==> config.mk <==
export PLATFORM = ihp-sg13g2
export DESIGN_NAME = layer_mixer_flat
export DESIGN_NICKNAME = d
export VERILOG_FILES = /design/src/rtl/layer_mixer_if.sv /design/src/rtl/layer_mixer.sv /design/src/flat_wrapper.sv
export SDC_FILE = /design/constraint.sdc
export NUM_CORES = 1
export LEC_CHECK = 0
export ABC_AREA = 1
export BUFFER_PORTS_ARGS = -buffer_cell sg13g2_buf_2
export CORE_MARGIN = 25
export CORE_UTILIZATION = 58
export CTS_CLUSTER_SIZE = 7
export DETAILED_ROUTE_END_ITERATION = 10
export PLACE_DENSITY_LB_ADDON = 0.2
export SYNTH_ARGS = -nofsm -noshare
export SYNTH_HDL_FRONTEND = slang
export SYNTH_SLANG_ARGS = --single-unit
==> constraint.sdc <==
create_clock -name clk -period 1.83 [get_ports clk]
set_input_delay 0.549 -clock clk [delete_from_list [all_inputs] [get_ports clk]]
set_output_delay 0.549 -clock clk [all_outputs]
set_load 0.1 [all_outputs]
==> src/rtl/layer_mixer_if.sv <==
// Bundles the layer-mixer video, layer-pixel, fade-control and VGA pin signals.
// Latency: none, wires only.
// Backpressure: none; the video stream is free-running.
interface layer_mixer_if #(
    parameter int NUM_FG = 3
);
    logic                    hsync_in;
    logic                    vsync_in;
    logic                    valid_in;
    logic [11:0]             bg_pixel;
    logic [NUM_FG*12-1:0]    fg_pixel;
    logic [1:0]              fade_cmd;
    logic                    fade_cmd_valid;
    logic                    fade_busy;
    logic [3:0]              vga_r;
    logic [3:0]              vga_g;
    logic [3:0]              vga_b;
    logic                    hsync_out;
    logic                    vsync_out;

    // Upstream side: timing generator, layer generators and fade controller.
    modport master (
        output hsync_in, vsync_in, valid_in, bg_pixel, fg_pixel,
        output fade_cmd, fade_cmd_valid,
        input  fade_busy, vga_r, vga_g, vga_b, hsync_out, vsync_out
    );

    // Mixer side.
    modport slave (
        input  hsync_in, vsync_in, valid_in, bg_pixel, fg_pixel,
        input  fade_cmd, fade_cmd_valid,
        output fade_busy, vga_r, vga_g, vga_b, hsync_out, vsync_out
    );
endinterface

==> src/rtl/layer_mixer.sv <==
// Priority layer select with a colour key, then a frame-synchronous brightness fade.
// Latency: pixel-to-pin 2 cycles; sync-to-pin LAYER_LAT+2 cycles.
// Backpressure: none; the video stream never stalls, and fade commands are dropped while busy.
module layer_mixer #(
    parameter int          NUM_FG           = 3,
    parameter int          LAYER_LAT        = 1,
    parameter logic [11:0] TRANSPARENT      = 12'hF0F,
    parameter int          FADE_STEP_FRAMES = 4
) (
    input  logic          clk,
    input  logic          rst_n,
    layer_mixer_if.slave  bus
);
    localparam int          SYNC_D = LAYER_LAT + 2;
    // Valid is consumed at stage 2, one tap before the pins, so it needs one tap fewer.
    localparam int          VLD_D  = LAYER_LAT + 1;
    localparam logic [7:0]  STEP   = 8'(FADE_STEP_FRAMES);

    typedef enum logic [1:0] {IDLE, FADE_IN, FADE_OUT} state_t;

    logic [SYNC_D-1:0] hs_tap;
    logic [SYNC_D-1:0] vs_tap;
    logic [VLD_D-1:0]  vld_tap;
    logic              vs_prev;
    logic              frame_tick;
    logic [11:0]       sel_pix;
    logic [11:0]       sel_q;
    logic [3:0]        r_q, g_q, b_q;
    state_t            state_q, state_d;
    logic [4:0]        level_q, level_d;
    logic [7:0]        cnt_q, cnt_d;
    logic              busy_q;

    // One colour channel scaled by level/16; level 16 is unity, level 0 is black.
    function automatic logic [3:0] scale(input logic [3:0] c, input logic [4:0] lvl);
        return 4'(({5'b0, c} * {4'b0, lvl}) >> 4);
    endfunction

    assign frame_tick = !bus.vsync_in && vs_prev;

    // Delay syncs and valid so they line up with the pixel pipeline.
    always_ff @(posedge clk or negedge rst_n) begin
        if (!rst_n) begin
            hs_tap  <= '1;
            vs_tap  <= '1;
            vld_tap <= '0;
            vs_prev <= 1'b1;
        end else begin
            hs_tap[0]  <= bus.hsync_in;
            vs_tap[0]  <= bus.vsync_in;
            vld_tap[0] <= bus.valid_in;
            for (int i = 1; i < SYNC_D; i++) begin
                hs_tap[i] <= hs_tap[i-1];
                vs_tap[i] <= vs_tap[i-1];
            end
            for (int i = 1; i < VLD_D; i++) begin
                vld_tap[i] <= vld_tap[i-1];
            end
            vs_prev <= bus.vsync_in;
        end
    end

    // Lowest-index opaque foreground layer wins; background is never keyed.
    always_comb begin
        sel_pix = bus.bg_pixel;
        for (int k = NUM_FG - 1; k >= 0; k--) begin
            if (bus.fg_pixel[12*k +: 12] != TRANSPARENT) begin
                sel_pix = bus.fg_pixel[12*k +: 12];
            end
        end
    end

    // Stage 1 registers the selection; stage 2 applies fade and blanking.
    always_ff @(posedge clk or negedge rst_n) begin
        if (!rst_n) begin
            sel_q <= '0;
            r_q   <= '0;
            g_q   <= '0;
            b_q   <= '0;
        end else begin
            sel_q <= sel_pix;
            if (vld_tap[LAYER_LAT]) begin
                r_q <= scale(sel_q[11:8], level_q);
                g_q <= scale(sel_q[7:4],  level_q);
                b_q <= scale(sel_q[3:0],  level_q);
            end else begin
                r_q <= '0;
                g_q <= '0;
                b_q <= '0;
            end
        end
    end

    // Fade state, brightness level, frame counter and busy flag.
    always_ff @(posedge clk or negedge rst_n) begin
        if (!rst_n) begin
            state_q <= IDLE;
            level_q <= 5'd16;
            cnt_q   <= '0;
            busy_q  <= 1'b0;
        end else begin
            state_q <= state_d;
            level_q <= level_d;
            cnt_q   <= cnt_d;
            busy_q  <= (state_d != IDLE);
        end
    end

    // Command acceptance and per-tick level stepping; the level only moves on frame ticks.
    always_comb begin
        state_d = state_q;
        level_d = level_q;
        cnt_d   = cnt_q;
        case (state_q)
            IDLE: begin
                if (bus.fade_cmd_valid) begin
                    if (bus.fade_cmd == 2'b01 && level_q < 5'd16) begin
                        state_d = FADE_IN;
                        cnt_d   = '0;
                    end else if (bus.fade_cmd == 2'b10 && level_q != 5'd0) begin
                        state_d = FADE_OUT;
                        cnt_d   = '0;
                    end
                end
            end
            FADE_IN: begin
                if (frame_tick) begin
                    if (cnt_q + 8'd1 == STEP) begin
                        cnt_d   = '0;
                        level_d = level_q + 5'd1;
                        if (level_q == 5'd15) state_d = IDLE;
                    end else begin
                        cnt_d = cnt_q + 8'd1;
                    end
                end
            end
            FADE_OUT: begin
                if (frame_tick) begin
                    if (cnt_q + 8'd1 == STEP) begin
                        cnt_d   = '0;
                        level_d = level_q - 5'd1;
                        if (level_q == 5'd1) state_d = IDLE;
                    end else begin
                        cnt_d = cnt_q + 8'd1;
                    end
                end
            end
            default: state_d = IDLE;
        endcase
    end

    assign bus.vga_r     = r_q;
    assign bus.vga_g     = g_q;
    assign bus.vga_b     = b_q;
    assign bus.hsync_out = hs_tap[SYNC_D-1];
    assign bus.vsync_out = vs_tap[SYNC_D-1];
    assign bus.fade_busy = busy_q;
endmodule

==> src/flat_wrapper.sv <==
// flat-port wrapper written by rule: the top's interface ports become plain ports
module layer_mixer_flat 
#(
    parameter int          NUM_FG           = 3,
    parameter int          LAYER_LAT        = 1,
    parameter logic [11:0] TRANSPARENT      = 12'hF0F,
    parameter int          FADE_STEP_FRAMES = 4
)
  (clk, rst_n, bus_hsync_in, bus_vsync_in, bus_valid_in, bus_bg_pixel, bus_fg_pixel, bus_fade_cmd, bus_fade_cmd_valid, bus_fade_busy, bus_vga_r, bus_vga_g, bus_vga_b, bus_hsync_out, bus_vsync_out);
  layer_mixer_if #(.NUM_FG(NUM_FG)) bus_i ();
  input  logic clk;
  input  logic rst_n;
  input wire logic [$bits(bus_i.hsync_in)-1:0] bus_hsync_in;
  input wire logic [$bits(bus_i.vsync_in)-1:0] bus_vsync_in;
  input wire logic [$bits(bus_i.valid_in)-1:0] bus_valid_in;
  input wire logic [$bits(bus_i.bg_pixel)-1:0] bus_bg_pixel;
  input wire logic [$bits(bus_i.fg_pixel)-1:0] bus_fg_pixel;
  input wire logic [$bits(bus_i.fade_cmd)-1:0] bus_fade_cmd;
  input wire logic [$bits(bus_i.fade_cmd_valid)-1:0] bus_fade_cmd_valid;
  output wire logic [$bits(bus_i.fade_busy)-1:0] bus_fade_busy;
  output wire logic [$bits(bus_i.vga_r)-1:0] bus_vga_r;
  output wire logic [$bits(bus_i.vga_g)-1:0] bus_vga_g;
  output wire logic [$bits(bus_i.vga_b)-1:0] bus_vga_b;
  output wire logic [$bits(bus_i.hsync_out)-1:0] bus_hsync_out;
  output wire logic [$bits(bus_i.vsync_out)-1:0] bus_vsync_out;
  assign bus_i.hsync_in = bus_hsync_in;
  assign bus_i.vsync_in = bus_vsync_in;
  assign bus_i.valid_in = bus_valid_in;
  assign bus_i.bg_pixel = bus_bg_pixel;
  assign bus_i.fg_pixel = bus_fg_pixel;
  assign bus_i.fade_cmd = bus_fade_cmd;
  assign bus_i.fade_cmd_valid = bus_fade_cmd_valid;
  assign bus_fade_busy = bus_i.fade_busy;
  assign bus_vga_r = bus_i.vga_r;
  assign bus_vga_g = bus_i.vga_g;
  assign bus_vga_b = bus_i.vga_b;
  assign bus_hsync_out = bus_i.hsync_out;
  assign bus_vsync_out = bus_i.vsync_out;
  layer_mixer #(.NUM_FG(NUM_FG), .LAYER_LAT(LAYER_LAT), .TRANSPARENT(TRANSPARENT), .FADE_STEP_FRAMES(FADE_STEP_FRAMES)) u_core (.clk(clk), .rst_n(rst_n), .bus(bus_i));
endmodule
[Word-level counts from Yosys, hierarchy flattened]
Cells that the tools add are included.
Cells by class
  add/sub/neg operators: 3
  $mul: 3
  $lt $le $gt $ge: 1
  equal/unequal tests: 17
  mux-type cells: 27
  reduce and logical (&&, ||, !) cells: 12
Operator list (count)
  8-bit two-way mux: 5
  12-bit two-way mux: 3
  12-bit inequality test (second input constant): 3
  4-bit by 5-bit multiplier with 8-bit output: 3
  5-bit two-way mux: 4
  2-bit two-way mux: 9
  8-bit one-hot mux with 2 select lines: 1
  4-bit two-way mux: 3
  2-bit by 1-bit inequality test with 1-bit output (second input constant): 5
  5-bit one-hot mux with 2 select lines: 1
  8-bit by 1-bit adder with 8-bit output (second input constant): 1
  8-bit by 3-bit equality test with 1-bit output (second input constant): 1
  2-bit one-hot mux with 3 select lines: 1
  2-bit nonzero test: 3
  5-bit by 1-bit adder with 5-bit output (second input constant): 1
  5-bit by 1-bit equality test with 1-bit output (second input constant): 1
  5-bit by 4-bit equality test with 1-bit output (second input constant): 1
  5-bit less-than comparator (second input constant): 1
  5-bit AND reduction: 1
  5-bit nonzero test: 1
  5-bit by 1-bit subtractor with 5-bit output (second input constant): 1
  2-bit by 1-bit equality test with 1-bit output (second input constant): 2
  2-bit equality test (second input constant): 2
  4-bit AND reduction: 1
  other kinds (6): 8
Word-level totals
  bits in registers: 49
  input bits: 56
  output and inout bits: 15
  logic and storage cells: 75

[Depth between registers and ports, before layout]
Gate-level depths: netlist of the first run.
  word-level depth: 7
  mapped depth: 17
  mapped depth without buffers: 16

[Worst setup path before layout of the first run]
Ideal clock, no wire load.
  kind: input-to-reg
  start point: input port bus_fg_pixel[18]
  end point: register u_core.sel_q[5]
  library setup time: 0.117 ns
  arrival time: 1.424 ns
  required time: 1.713 ns
  path slack: 0.289 ns
  stages on the path: 7
  path buffers: 1
  cells stage by stage: nor4_1 > nand3_1 > nor2_1 > inv_1 > buf_1 > o21ai_1 > a21o_1
On the way
  cells in the longest elaborated chain, start to end: 3
Ends and longest elaborated chain
  start, declared: line flat_wrapper.sv:17  | input wire logic [$bits(bus_i.fg_pixel)-1:0] bus_fg_pixel;
  12-bit inequality test: line layer_mixer.sv:67  | if (bus.fg_pixel[12*k +: 12] != TRANSPARENT) begin
  12-bit two-way mux (2 in series): line layer_mixer.sv:67
  net u_core.sel_pix[5]: line layer_mixer.sv:26  | logic [11:0] sel_pix;
  end signal, assigned: line layer_mixer.sv:81  | sel_q <= sel_pix;
  end, declared: line layer_mixer.sv:27  | logic [11:0] sel_q;
The timed path passes the listed nets, and every way through them passes these cells.
A chain may end at the register's enable or synchronous reset.

[Final worst setup path of the first run]
  start point: register u_core.level_q[1]
  end point: register u_core.g_q[3] (netlist: u_core.bus.vga_g[3])
On the way
  cells in the longest elaborated chain, start to end: 2
Ends and longest elaborated chain
  start, declared: line layer_mixer.sv:30  | logic [4:0] level_q, level_d;
  start signal, assigned: line layer_mixer.sv:103  | level_q <= level_d;
  4-bit by 5-bit multiplier with 8-bit output: line layer_mixer.sv:36  | return 4'(({5'b0, c} * {4'b0, lvl}) >> 4);
  4-bit two-way mux: line layer_mixer.sv:82  | if (vld_tap[LAYER_LAT]) begin
  end signal, assigned: line layer_mixer.sv:84  | g_q <= scale(sel_q[7:4], level_q);
  end, declared: line layer_mixer.sv:28  | logic [3:0] r_q, g_q, b_q;
Every way passes these cells.

==> impl_metrics.toml, run 1 <==
[outcome]
status = "finished clean"

[worst_setup_path]
crit_path_end_kind = "flip-flop"
crit-reg2reg-launch = "u_core.level_q[1]"
critical-path-max-stage-delay_ns = 0.28
path_cells = "buf_2, nand2_2, inv_1, nand2_1, nand2_1, nand2_1, nand3_1, nand2_1, nand2_1, nand3_1, o21ai_1, nand2_2, nand2_2, nand2_2, nand2b_1, nor2b_2"
worstPathRequired_ns = 1.94
cp_num_buf_inv = 2
cp_max_fo = 8
start_kind = "flip-flop"
crit_path_start = "u_core.level_q[1]"
endpoint = "u_core.bus.vga_g[3]"
r2r_end = "u_core.bus.vga_g[3]"
ff2ff_setup_slack_ns = 0.19
crit_type = "flip-flop to flip-flop"
critPathSlowestCell = "dfrbpq_1"
cpMostUsedCell = "nand2_1"
cp_data_arrival_time_ns = 1.75
r2r.worst_path.cells = 16
cp_num_cells = 16
cp_top_family = "simple AND/OR/NAND/NOR gates"

[clocking]
root_buffer = "buf_4"
htreeDepth = 3
cts.path.max_buffers = 2
clock_latency_ns = 0.23
cts_hold_buf = 0
cts_setup_buffers = 0
cts_sinks = 48
cts_tree = "done"
clkTransAtPathRegs_ns = 0.05
cts_made_buffers = 9

[drt]
vias = 3539
drtIter0Drc = 229
wl_metal3_mm = 5.77
dr.pass1.iters = 4
vias_per_cell = 5.55
drc = 0
wl_per_cell_um = 18.7
detail-route-antenna-nets = 0
wl_metal4_um = 261
wirelength_mm = 11.9
wl_metal2_mm = 5.89

[cells_and_area]
antenna_cells = 0
area_growth_pct = 12.0
layout-drive-gt1-share_pct = 21.0
multi_input_area_mm2 = 0.00368
nets = 696
final_core_util_pct = 68.5
post_layout_nonfiller_instances = 638
fillers = 576
seq_area_mm2 = 0.00235

[synth]
ys_seq_area_share_pct = 35.4
synth_area_leaders = "dfrbpq_1 35%, nand2_1 11%, nand3_1 8.5%"
synth_top_area_share_pct = 35.4
synth_area_mm2 = 0.00665
synth-seq-cells = 48
yosysWarningCount = 1
avgSynthCellArea_um2 = 12.2
synth_top_area_cell = "dfrbpq_1"
synth_cell_types = 26
synth_cells = 547
synth_fp_nets = 603

[die]
die_area_mm2 = 0.0247
tapCellCount = 0
start_util_pct = 61.2
die_y_um = 157
die_x_um = 157
rows = 27
ios = 71
core_area_mm2 = 0.0109

[sta]
rsz0062_at_grt = "no"
finalHoldViolCount = 0
drv_fanout = 0
period_needed_ns = 1.64
worst-slew-pin-transition_ns = 0.219
skew_ns = 0.00791
timing.final.max_slew_violations = 0
finalSetupViolCount = 0
fmax_mhz = 611
fin_setup_tns_ns = 0
max_slew_margin_pct = 91.3
fin_crit_sh_pct = 89.4
fin_ws_ns = 0.193

[power_and_ir_drop]
power_density_mw_per_mm2 = 488
power_mw = 3.63
ir_drop_uv = 10200
leakage_nw = 246

[placement]
hpwl_mm = 9.99
port_buffers = 70
place_ws_ns = 0.149
place_congestion = 0.584
dp_cells = 629

[grt]
grt_max_degree = 9
grt_pass1_wl_mm = 19.2
first_global_vias = 3492
grt_remaining_overflow = 0
antenna_found_initial = 0
grtUsageTotal_pct = 6.67

[min_path]
hold_path.class = "flip-flop to flip-flop"
whs_path_depth = 0

[run]
drv_cap = 0
[kinds of logic (layout without fill, tap and decap cells)]
logic type / after synthesis / in the layout / share of synthesized area [%]
flip-flops: 48 / 48 / 35.4
AND/OR/NAND/NOR: 295 / 295 / 38.3
buffers and inverters: 98 / 189 / 9.33
XOR/XNOR: 28 / 28 / 6.11
AO/OA/AOI/OAI: 78 / 78 / 10.9
[worst min path at each step]
stage | startpoint | endpoint | slack [ns]
floorplan | u_core.hs_tap[0] | u_core.hs_tap[1] | 0.18
global placement | u_core.hs_tap[0] | u_core.hs_tap[1] | 0.18
detailed placement | u_core.vld_tap[0] | u_core.vld_tap[1] | 0.19
CTS | u_core.vld_tap[0] | u_core.vld_tap[1] | 0.20
global route | u_core.hs_tap[1] | u_core.hs_tap[2] | 0.20
finish | u_core.vld_tap[0] | u_core.vld_tap[1] | 0.20
[state kept, by name, summed over array words and instances, names as in the netlist]
name	count
u_core.cnt_q	8
u_core.hs_tap	3
u_core.bus.vga_r	4
u_core.vs_tap	3
u_core.level_q	5
u_core.sel_q	12
u_core.bus.vga_g	4
u_core.bus.fade_busy	1
u_core.bus.vga_b	4
u_core.state_q	2
u_core.vld_tap	2
[power breakdown]
| part | switching [mW] | internal (mW) | total (mW) |
|---|---|---|---|
| clock network | 0.217 | 0.181 | 0.398 |
| logic | 1.00 | 0.478 | 1.48 |
| registers | 0.0947 | 1.66 | 1.75 |
[layer usage]
metal | track usage, % | share of wire (%)
Metal4 | 0 | 2.2
Metal2 | 15.4 | 49
Metal5 | 0 | 0
Metal3 | 11.6 | 48
[worst reg2reg max path, stage delays in order (launching register included)]
cell and delay, ns:
dfrbpq_1 0.28, buf_2 0.16, nand2_2 0.07, inv_1 0.06
nand2_1 0.07, nand2_1 0.04, nand2_1 0.08, nand3_1 0.06
nand2_1 0.07, nand2_1 0.04, nand3_1 0.10, o21ai_1 0.16
nand2_2 0.10, nand2_2 0.05, nand2_2 0.04, nand2b_1 0.04
nor2b_2 0.09
[cell type report]
cell class | instances | share of cell area (%)
Sequential cell | 48 | 31.6
Inverter | 90 | 6.67
Timing Repair Buffer | 90 | 10.6
Clock buffer | 9 | 1.75
Multi-Input combinational cell | 401 | 49.4
[synth_stat cells]
cell	number
a21o_1	4
nand3b_1	2
buf_8	4
dfrbpq_1	48
a21oi_1	46
buf_1	4
nor3_1	5
inv_1	86
and2_1	7
nand4_1	8
o21ai_1	27
nand2b_1	13
or2_1	3
nor2_1	44
nand3_1	62
nor2_2	7
nor2b_2	3
nor3_2	1
nor4_1	5
xnor2_1	21
inv_2	4
xor2_1	7
nand2_2	35
a221oi_1	1
nand2_1	97
nor2b_1	3
[per-stage QoR]
step                      cell area [µm²]  hold slack, ns
final                                7450           0.197
after global routing                 7450           0.197
after CTS                            7450           0.197
after detailed placement             7320           0.185
after global placement               7320           0.184
after floorplan                      6650           0.184
[timing repair]
action,CTS,global route
setup endpoints to repair,0,1
resized for setup,0,1
endpoints found under the hold margin,0,0
[cell usage in the layout (no fill, tap or decap)]
master	n
or2_1	3
a221oi_1	1
nand2_2	35
nor2_1	44
a21oi_1	46
nor2b_1	3
inv_2	4
nor4_1	5
nor2_2	7
nor3_1	5
buf_2	75
o21ai_1	27
nand3b_1	2
nand2_1	97
nor2b_2	3
xnor2_1	21
xor2_1	7
buf_4	9
nand3_1	62
and2_1	7
nand4_1	8
a21o_1	4
dfrbpq_1	48
nand2b_1	13
buf_1	15
inv_1	86
nor3_2	1
Power figures use the tool's default switching activity.
==> run 2: changes to the inputs <==
Settings changed: PLACE_DENSITY set to 0.83, PLACE_DENSITY_LB_ADDON 0.2 to not set.
==> run 2 against run 1 <==
Wire length rose by 4.1%. Flip-flop and latch count unchanged. Via count grew 4.2%. First-iteration DRC count increased by 8.3%. Critical path depth stayed put. Count of clock-buffer cells in the layout unchanged. Combinational power hardly changed. Critical endpoint unchanged.
==> impl_metrics.toml, run 2 (synthesis gave the netlist of run 1 again) <==
[cells_and_area]
antenna_cells = 0
layout-drive-gt1-share_pct = 21.2
layout_common_cells = "97 x nand2_1, 86 x inv_1, 72 x buf_2, 62 x nand3_1"
fillers = 559
final_area_mm2 = 0.00746
top_regs = "u_core.sel_q (12), u_core.cnt_q (8), u_core.level_q (5)"
final_core_util_pct = 68.6
nets = 695
area_growth_pct = 12.2
post_layout_nonfiller_instances = 637
regMostFlops = "u_core.sel_q"
final_common_cell = "nand2_1"
multi_input_area_mm2 = 0.00368
seq_area_mm2 = 0.00236
largest_reg_flops = 12

[die]
ios = 71
start_util_pct = 61.2
tapCellCount = 0
core_area_mm2 = 0.0109
die_area_mm2 = 0.0247
rows = 27
die_y_um = 157
die_x_um = 157

[placement]
place_area_mm2 = 0.00732
hpwl_mm = 10.6
place_ws_ns = 0.0859
port_buffers = 70
place_congestion = 0.594
dp_cells = 627

[worst_setup_path]
path_cells = "buf_4, nand2_2, inv_1, nand2_2, nand2_1, nand2_1, nand3_1, nand3_1, nand2_1, nor2_2, o21ai_1, nand2_2, nand2_2, nand3_1, nand2_1, nor2b_2"
r2r.worst_path.cells = 16
cp_top_family = "simple AND/OR/NAND/NOR gates"
start_kind = "flip-flop"
cp_max_fo = 8
cp_data_arrival_time_ns = 1.72
crit-reg2reg-launch = "u_core.level_q[2]"
critical-path-max-stage-delay_ns = 0.28
cp_num_buf_inv = 2
worstPathRequired_ns = 1.94
r2r_end = "u_core.bus.vga_g[3]"
ff2ff_setup_slack_ns = 0.22
critPathSlowestCell = "dfrbpq_1"
crit_type = "flip-flop to flip-flop"
crit_path_end_kind = "flip-flop"

[grt]
grt_pass1_wl_mm = 20.1
antenna_found_initial = 0
grt_util_metal4_pct = 0.0561
grtUsageTotal_pct = 6.98
first_global_vias = 3575
grt_use_metal3_pct = 11.5
grt_max_degree = 9
grt_remaining_overflow = 0
busiest_layer = "Metal2"
use_metal2_pct = 17.0

[drt]
vias = 3687
dr.pass1.iters = 4
drtIter0Drc = 248
detail-route-antenna-nets = 0
vias_per_cell = 5.79
wl_metal4_um = 681
wl_per_cell_um = 19.5
wl_metal3_mm = 5.69
wirelength_mm = 12.4
wl_metal2_mm = 6.03
drc = 0

[clocking]
root_buffer = "buf_4"
cts.path.max_buffers = 2
cts_made_buffers = 9
htreeDepth = 3
clkTransAtPathRegs_ns = 0.05
cts_sinks = 48
clock_latency_ns = 0.23
cts_tree = "done"

[sta]
skew_ns = 0.0106
period_needed_ns = 1.61
fin_crit_sh_pct = 88.0
drv_fanout = 0
hold_ws_ns = 0.195
fin_setup_tns_ns = 0
rsz0062_at_grt = "no"
timing.final.max_slew_violations = 0
fmax_mhz = 621
worst-slew-pin-transition_ns = 0.235
finalHoldViolCount = 0
fin_ws_ns = 0.220
max_slew_margin_pct = 90.6
finalSetupViolCount = 0

[outcome]
status = "finished clean"

[power_and_ir_drop]
leakage_nw = 252
power_mw = 3.65
power_density_mw_per_mm2 = 489
ir_drop_uv = 4470

[min_path]
hold_path_startpoint = "u_core.vs_tap[1]"
hold_path.class = "flip-flop to flip-flop"
hold_end = "u_core.vs_tap[2]"
whs_path_depth = 0

[run]
drv_cap = 0
## run 2: how the worst max path moves through the flow
stage	startpoint	endpoint	slack [ns]	cells past startpoint
2_1_floorplan	bus_fg_pixel[18]	u_core.sel_q[5]	0.29	7
3_3_place_gp	bus_fg_pixel[6]	u_core.sel_q[4]	0.19	7
3_5_place_dp	bus_fg_pixel[6]	u_core.sel_q[5]	0.09	7
4_1_cts	u_core.level_q[1]	u_core.bus.vga_g[3]	0.15	16
5_1_grt	u_core.level_q[2]	u_core.bus.vga_g[3]	0.02	16
6_report	u_core.level_q[2]	u_core.bus.vga_g[3]	0.22	16
## run 2: power by group
group	internal (mW)	total, mW	switching (mW)
clock network	0.181	0.390	0.209
logic	0.485	1.51	1.02
registers	1.66	1.75	0.0870
## run 2: layout make-up
type / instances / share of cell area, %
timing repair buffer: 89 / 10.7
sequential: 48 / 31.6
inverter: 90 / 6.66
multi-input combinational: 401 / 49.3
clock buffer: 9 / 1.75
## run 2: layer usage
| metal | vias up | part of all wire, % |
|---|---|---|
| Metal1 | 1964 | - |
| Metal5 | - | 0 |
| Metal3 | 142 | 46 |
| Metal2 | 1581 | 49 |
| Metal4 | 0 | 5.5 |
## run 2: what timing repair did
action,4_1_cts,5_1_grt
hold buffers,0,0
resized for setup,0,3
endpoints found under the setup margin,0,1
setup buffers,0,1
==> run 3: changes to the inputs <==
Settings changed: CORE_UTILIZATION 58 to 48, PLACE_DENSITY 0.83 to 0.72, SKIP_LAST_GASP set to 1.
==> run 3 against run 2 <==
Combinational power about the same. Setup slack got worse by 0.0098 ns. Global-route usage decreased by 1.1 points. Total power decreased by 0.44%. Cell area decreased by 0.34%. Highest routed layer unchanged.
==> impl_metrics.toml, run 3 (synthesis gave the netlist of run 1 again) <==
[sta]
fin_crit_sh_pct = 88.5
fin_setup_tns_ns = 0
worst-slew-pin-transition_ns = 0.217
period_needed_ns = 1.62
finalSetupViolCount = 0
finalHoldViolCount = 0
max_slew_margin_pct = 91.4
skew_ns = 0.00538
drv_fanout = 0
rsz0062_at_grt = "no"
fmax_mhz = 617
timing.final.max_slew_violations = 0

[drt]
vias_per_cell = 5.51
drc = 0
wl_metal4_um = 330
wl_metal2_mm = 5.69
drtIter0Drc = 175
dr.pass1.iters = 4
wirelength_mm = 12.1
vias = 3506
wl_metal3_mm = 6.07
wl_per_cell_um = 19.0
detail-route-antenna-nets = 0

[cells_and_area]
nets = 694
layout_common_cells = "97 x nand2_1, 86 x inv_1, 73 x buf_2, 62 x nand3_1, 48 x dfrbpq_1"
final_common_cell = "nand2_1"
antenna_cells = 0
post_layout_nonfiller_instances = 636
regMostFlops = "u_core.sel_q"
layout-drive-gt1-share_pct = 20.9
area_growth_pct = 11.8
top_regs = "u_core.sel_q (12), u_core.cnt_q (8), u_core.level_q (5)"
largest_reg_flops = 12

[clocking]
cts_setup_buffers = 0
root_buffer = "buf_4"
htreeDepth = 3
clock_latency_ns = 0.23
cts_hold_buf = 0
cts_made_buffers = 9
cts.path.max_buffers = 2
cts_sinks = 48
clkTransAtPathRegs_ns = 0.05
cts_tree = "done"
post_cts_resized = 0

[die]
tapCellCount = 0
die_x_um = 168
rows = 30
core_area_mm2 = 0.0133
start_util_pct = 50.1
ios = 71
die_area_mm2 = 0.0281
die_y_um = 168

[grt]
grt_max_degree = 9
antenna_found_initial = 0
first_global_vias = 3606
grt_pass1_wl_mm = 19.7
grt_remaining_overflow = 0
grtUsageTotal_pct = 5.87

[power_and_ir_drop]
leakage_nw = 389
ir_drop_uv = 12000
power_density_mw_per_mm2 = 488

[placement]
place_congestion = 0.596
port_buffers = 70
hpwl_mm = 10.3
dp_cells = 627

[worst_setup_path]
worstPathRequired_ns = 1.94
cp_data_arrival_time_ns = 1.73
crit_path_end_kind = "flip-flop"
cp_max_fo = 8
crit_type = "flip-flop to flip-flop"
start_kind = "flip-flop"

[outcome]
status = "finished clean"

[min_path]
hold_path.class = "flip-flop to flip-flop"

[run]
drv_cap = 0
run 3: metrics by stage:
step	hold slack [ns]	utilization [%]	total power, mW	worst slack (ns)	instance area (µm²)
finish	0.196	56.0	3.63	0.210	7440
global route	0.199	56.0	3.87	0.0111	7440
CTS	0.198	56.0	3.66	0.209	7440
detailed placement	0.186	55.0	3.25	0.144	7310
global placement	0.185	55.0	3.22	0.189	7310
floorplan	0.184	-	2.99	0.289	6650
run 3: area by class of cell:
class                      count  area (µm²)
fill                         806        5840
multi-input combinational    401        3680
sequential                    48        2350
timing repair buffer          88         778
inverter                      90         497
clock buffer                   9         131
run 3: path summary, 6_finish.rpt:
kind                                    from             endpoint  slack (ns)  depth (start not counted)
setup / recovery           u_core.level_q[2]  u_core.bus.vga_g[3]        0.21                         16
hold / removal              u_core.hs_tap[1]     u_core.hs_tap[2]        0.20                          0
setup reg to reg           u_core.level_q[2]  u_core.bus.vga_g[3]        0.21                         16
hold reg to reg             u_core.hs_tap[1]     u_core.hs_tap[2]        0.20                          0
max in group asynchronous              rst_n      u_core.sel_q[9]        0.83                          3
min in group asynchronous              rst_n    u_core.level_q[3]        0.57                          1
run 3: power breakdown:
part | switching (mW) | internal, mW
registers | 0.0833 | 1.66
clock network | 0.212 | 0.181
logic | 1.02 | 0.483
run 3: critical path, cell delays in order, from the launching register on:
cell and delay [ns]:
dfrbpq_1 0.28, buf_2 0.18, nand2_2 0.08, inv_1 0.05
nand2_2 0.07, nand2_1 0.05, nand2_1 0.07, nand3_1 0.06
nand3_1 0.09, nand2_1 0.07, nor2_2 0.04, o21ai_1 0.13
nand2_2 0.10, nand2_2 0.05, nand2_2 0.04, nand2b_1 0.04
nor2b_2 0.09
run 3: per-layer routing:
| metal | global-route usage (%) | share of wire (%) | vias to the layer above |
|---|---|---|---|
| Metal4 | 0.0792 | 2.7 | 0 |
| Metal3 | 10.5 | 50 | 55 |
| Metal5 | 0 | 0 | - |
| Metal1 | - | - | 1957 |
| Metal2 | 13.2 | 47 | 1494 |
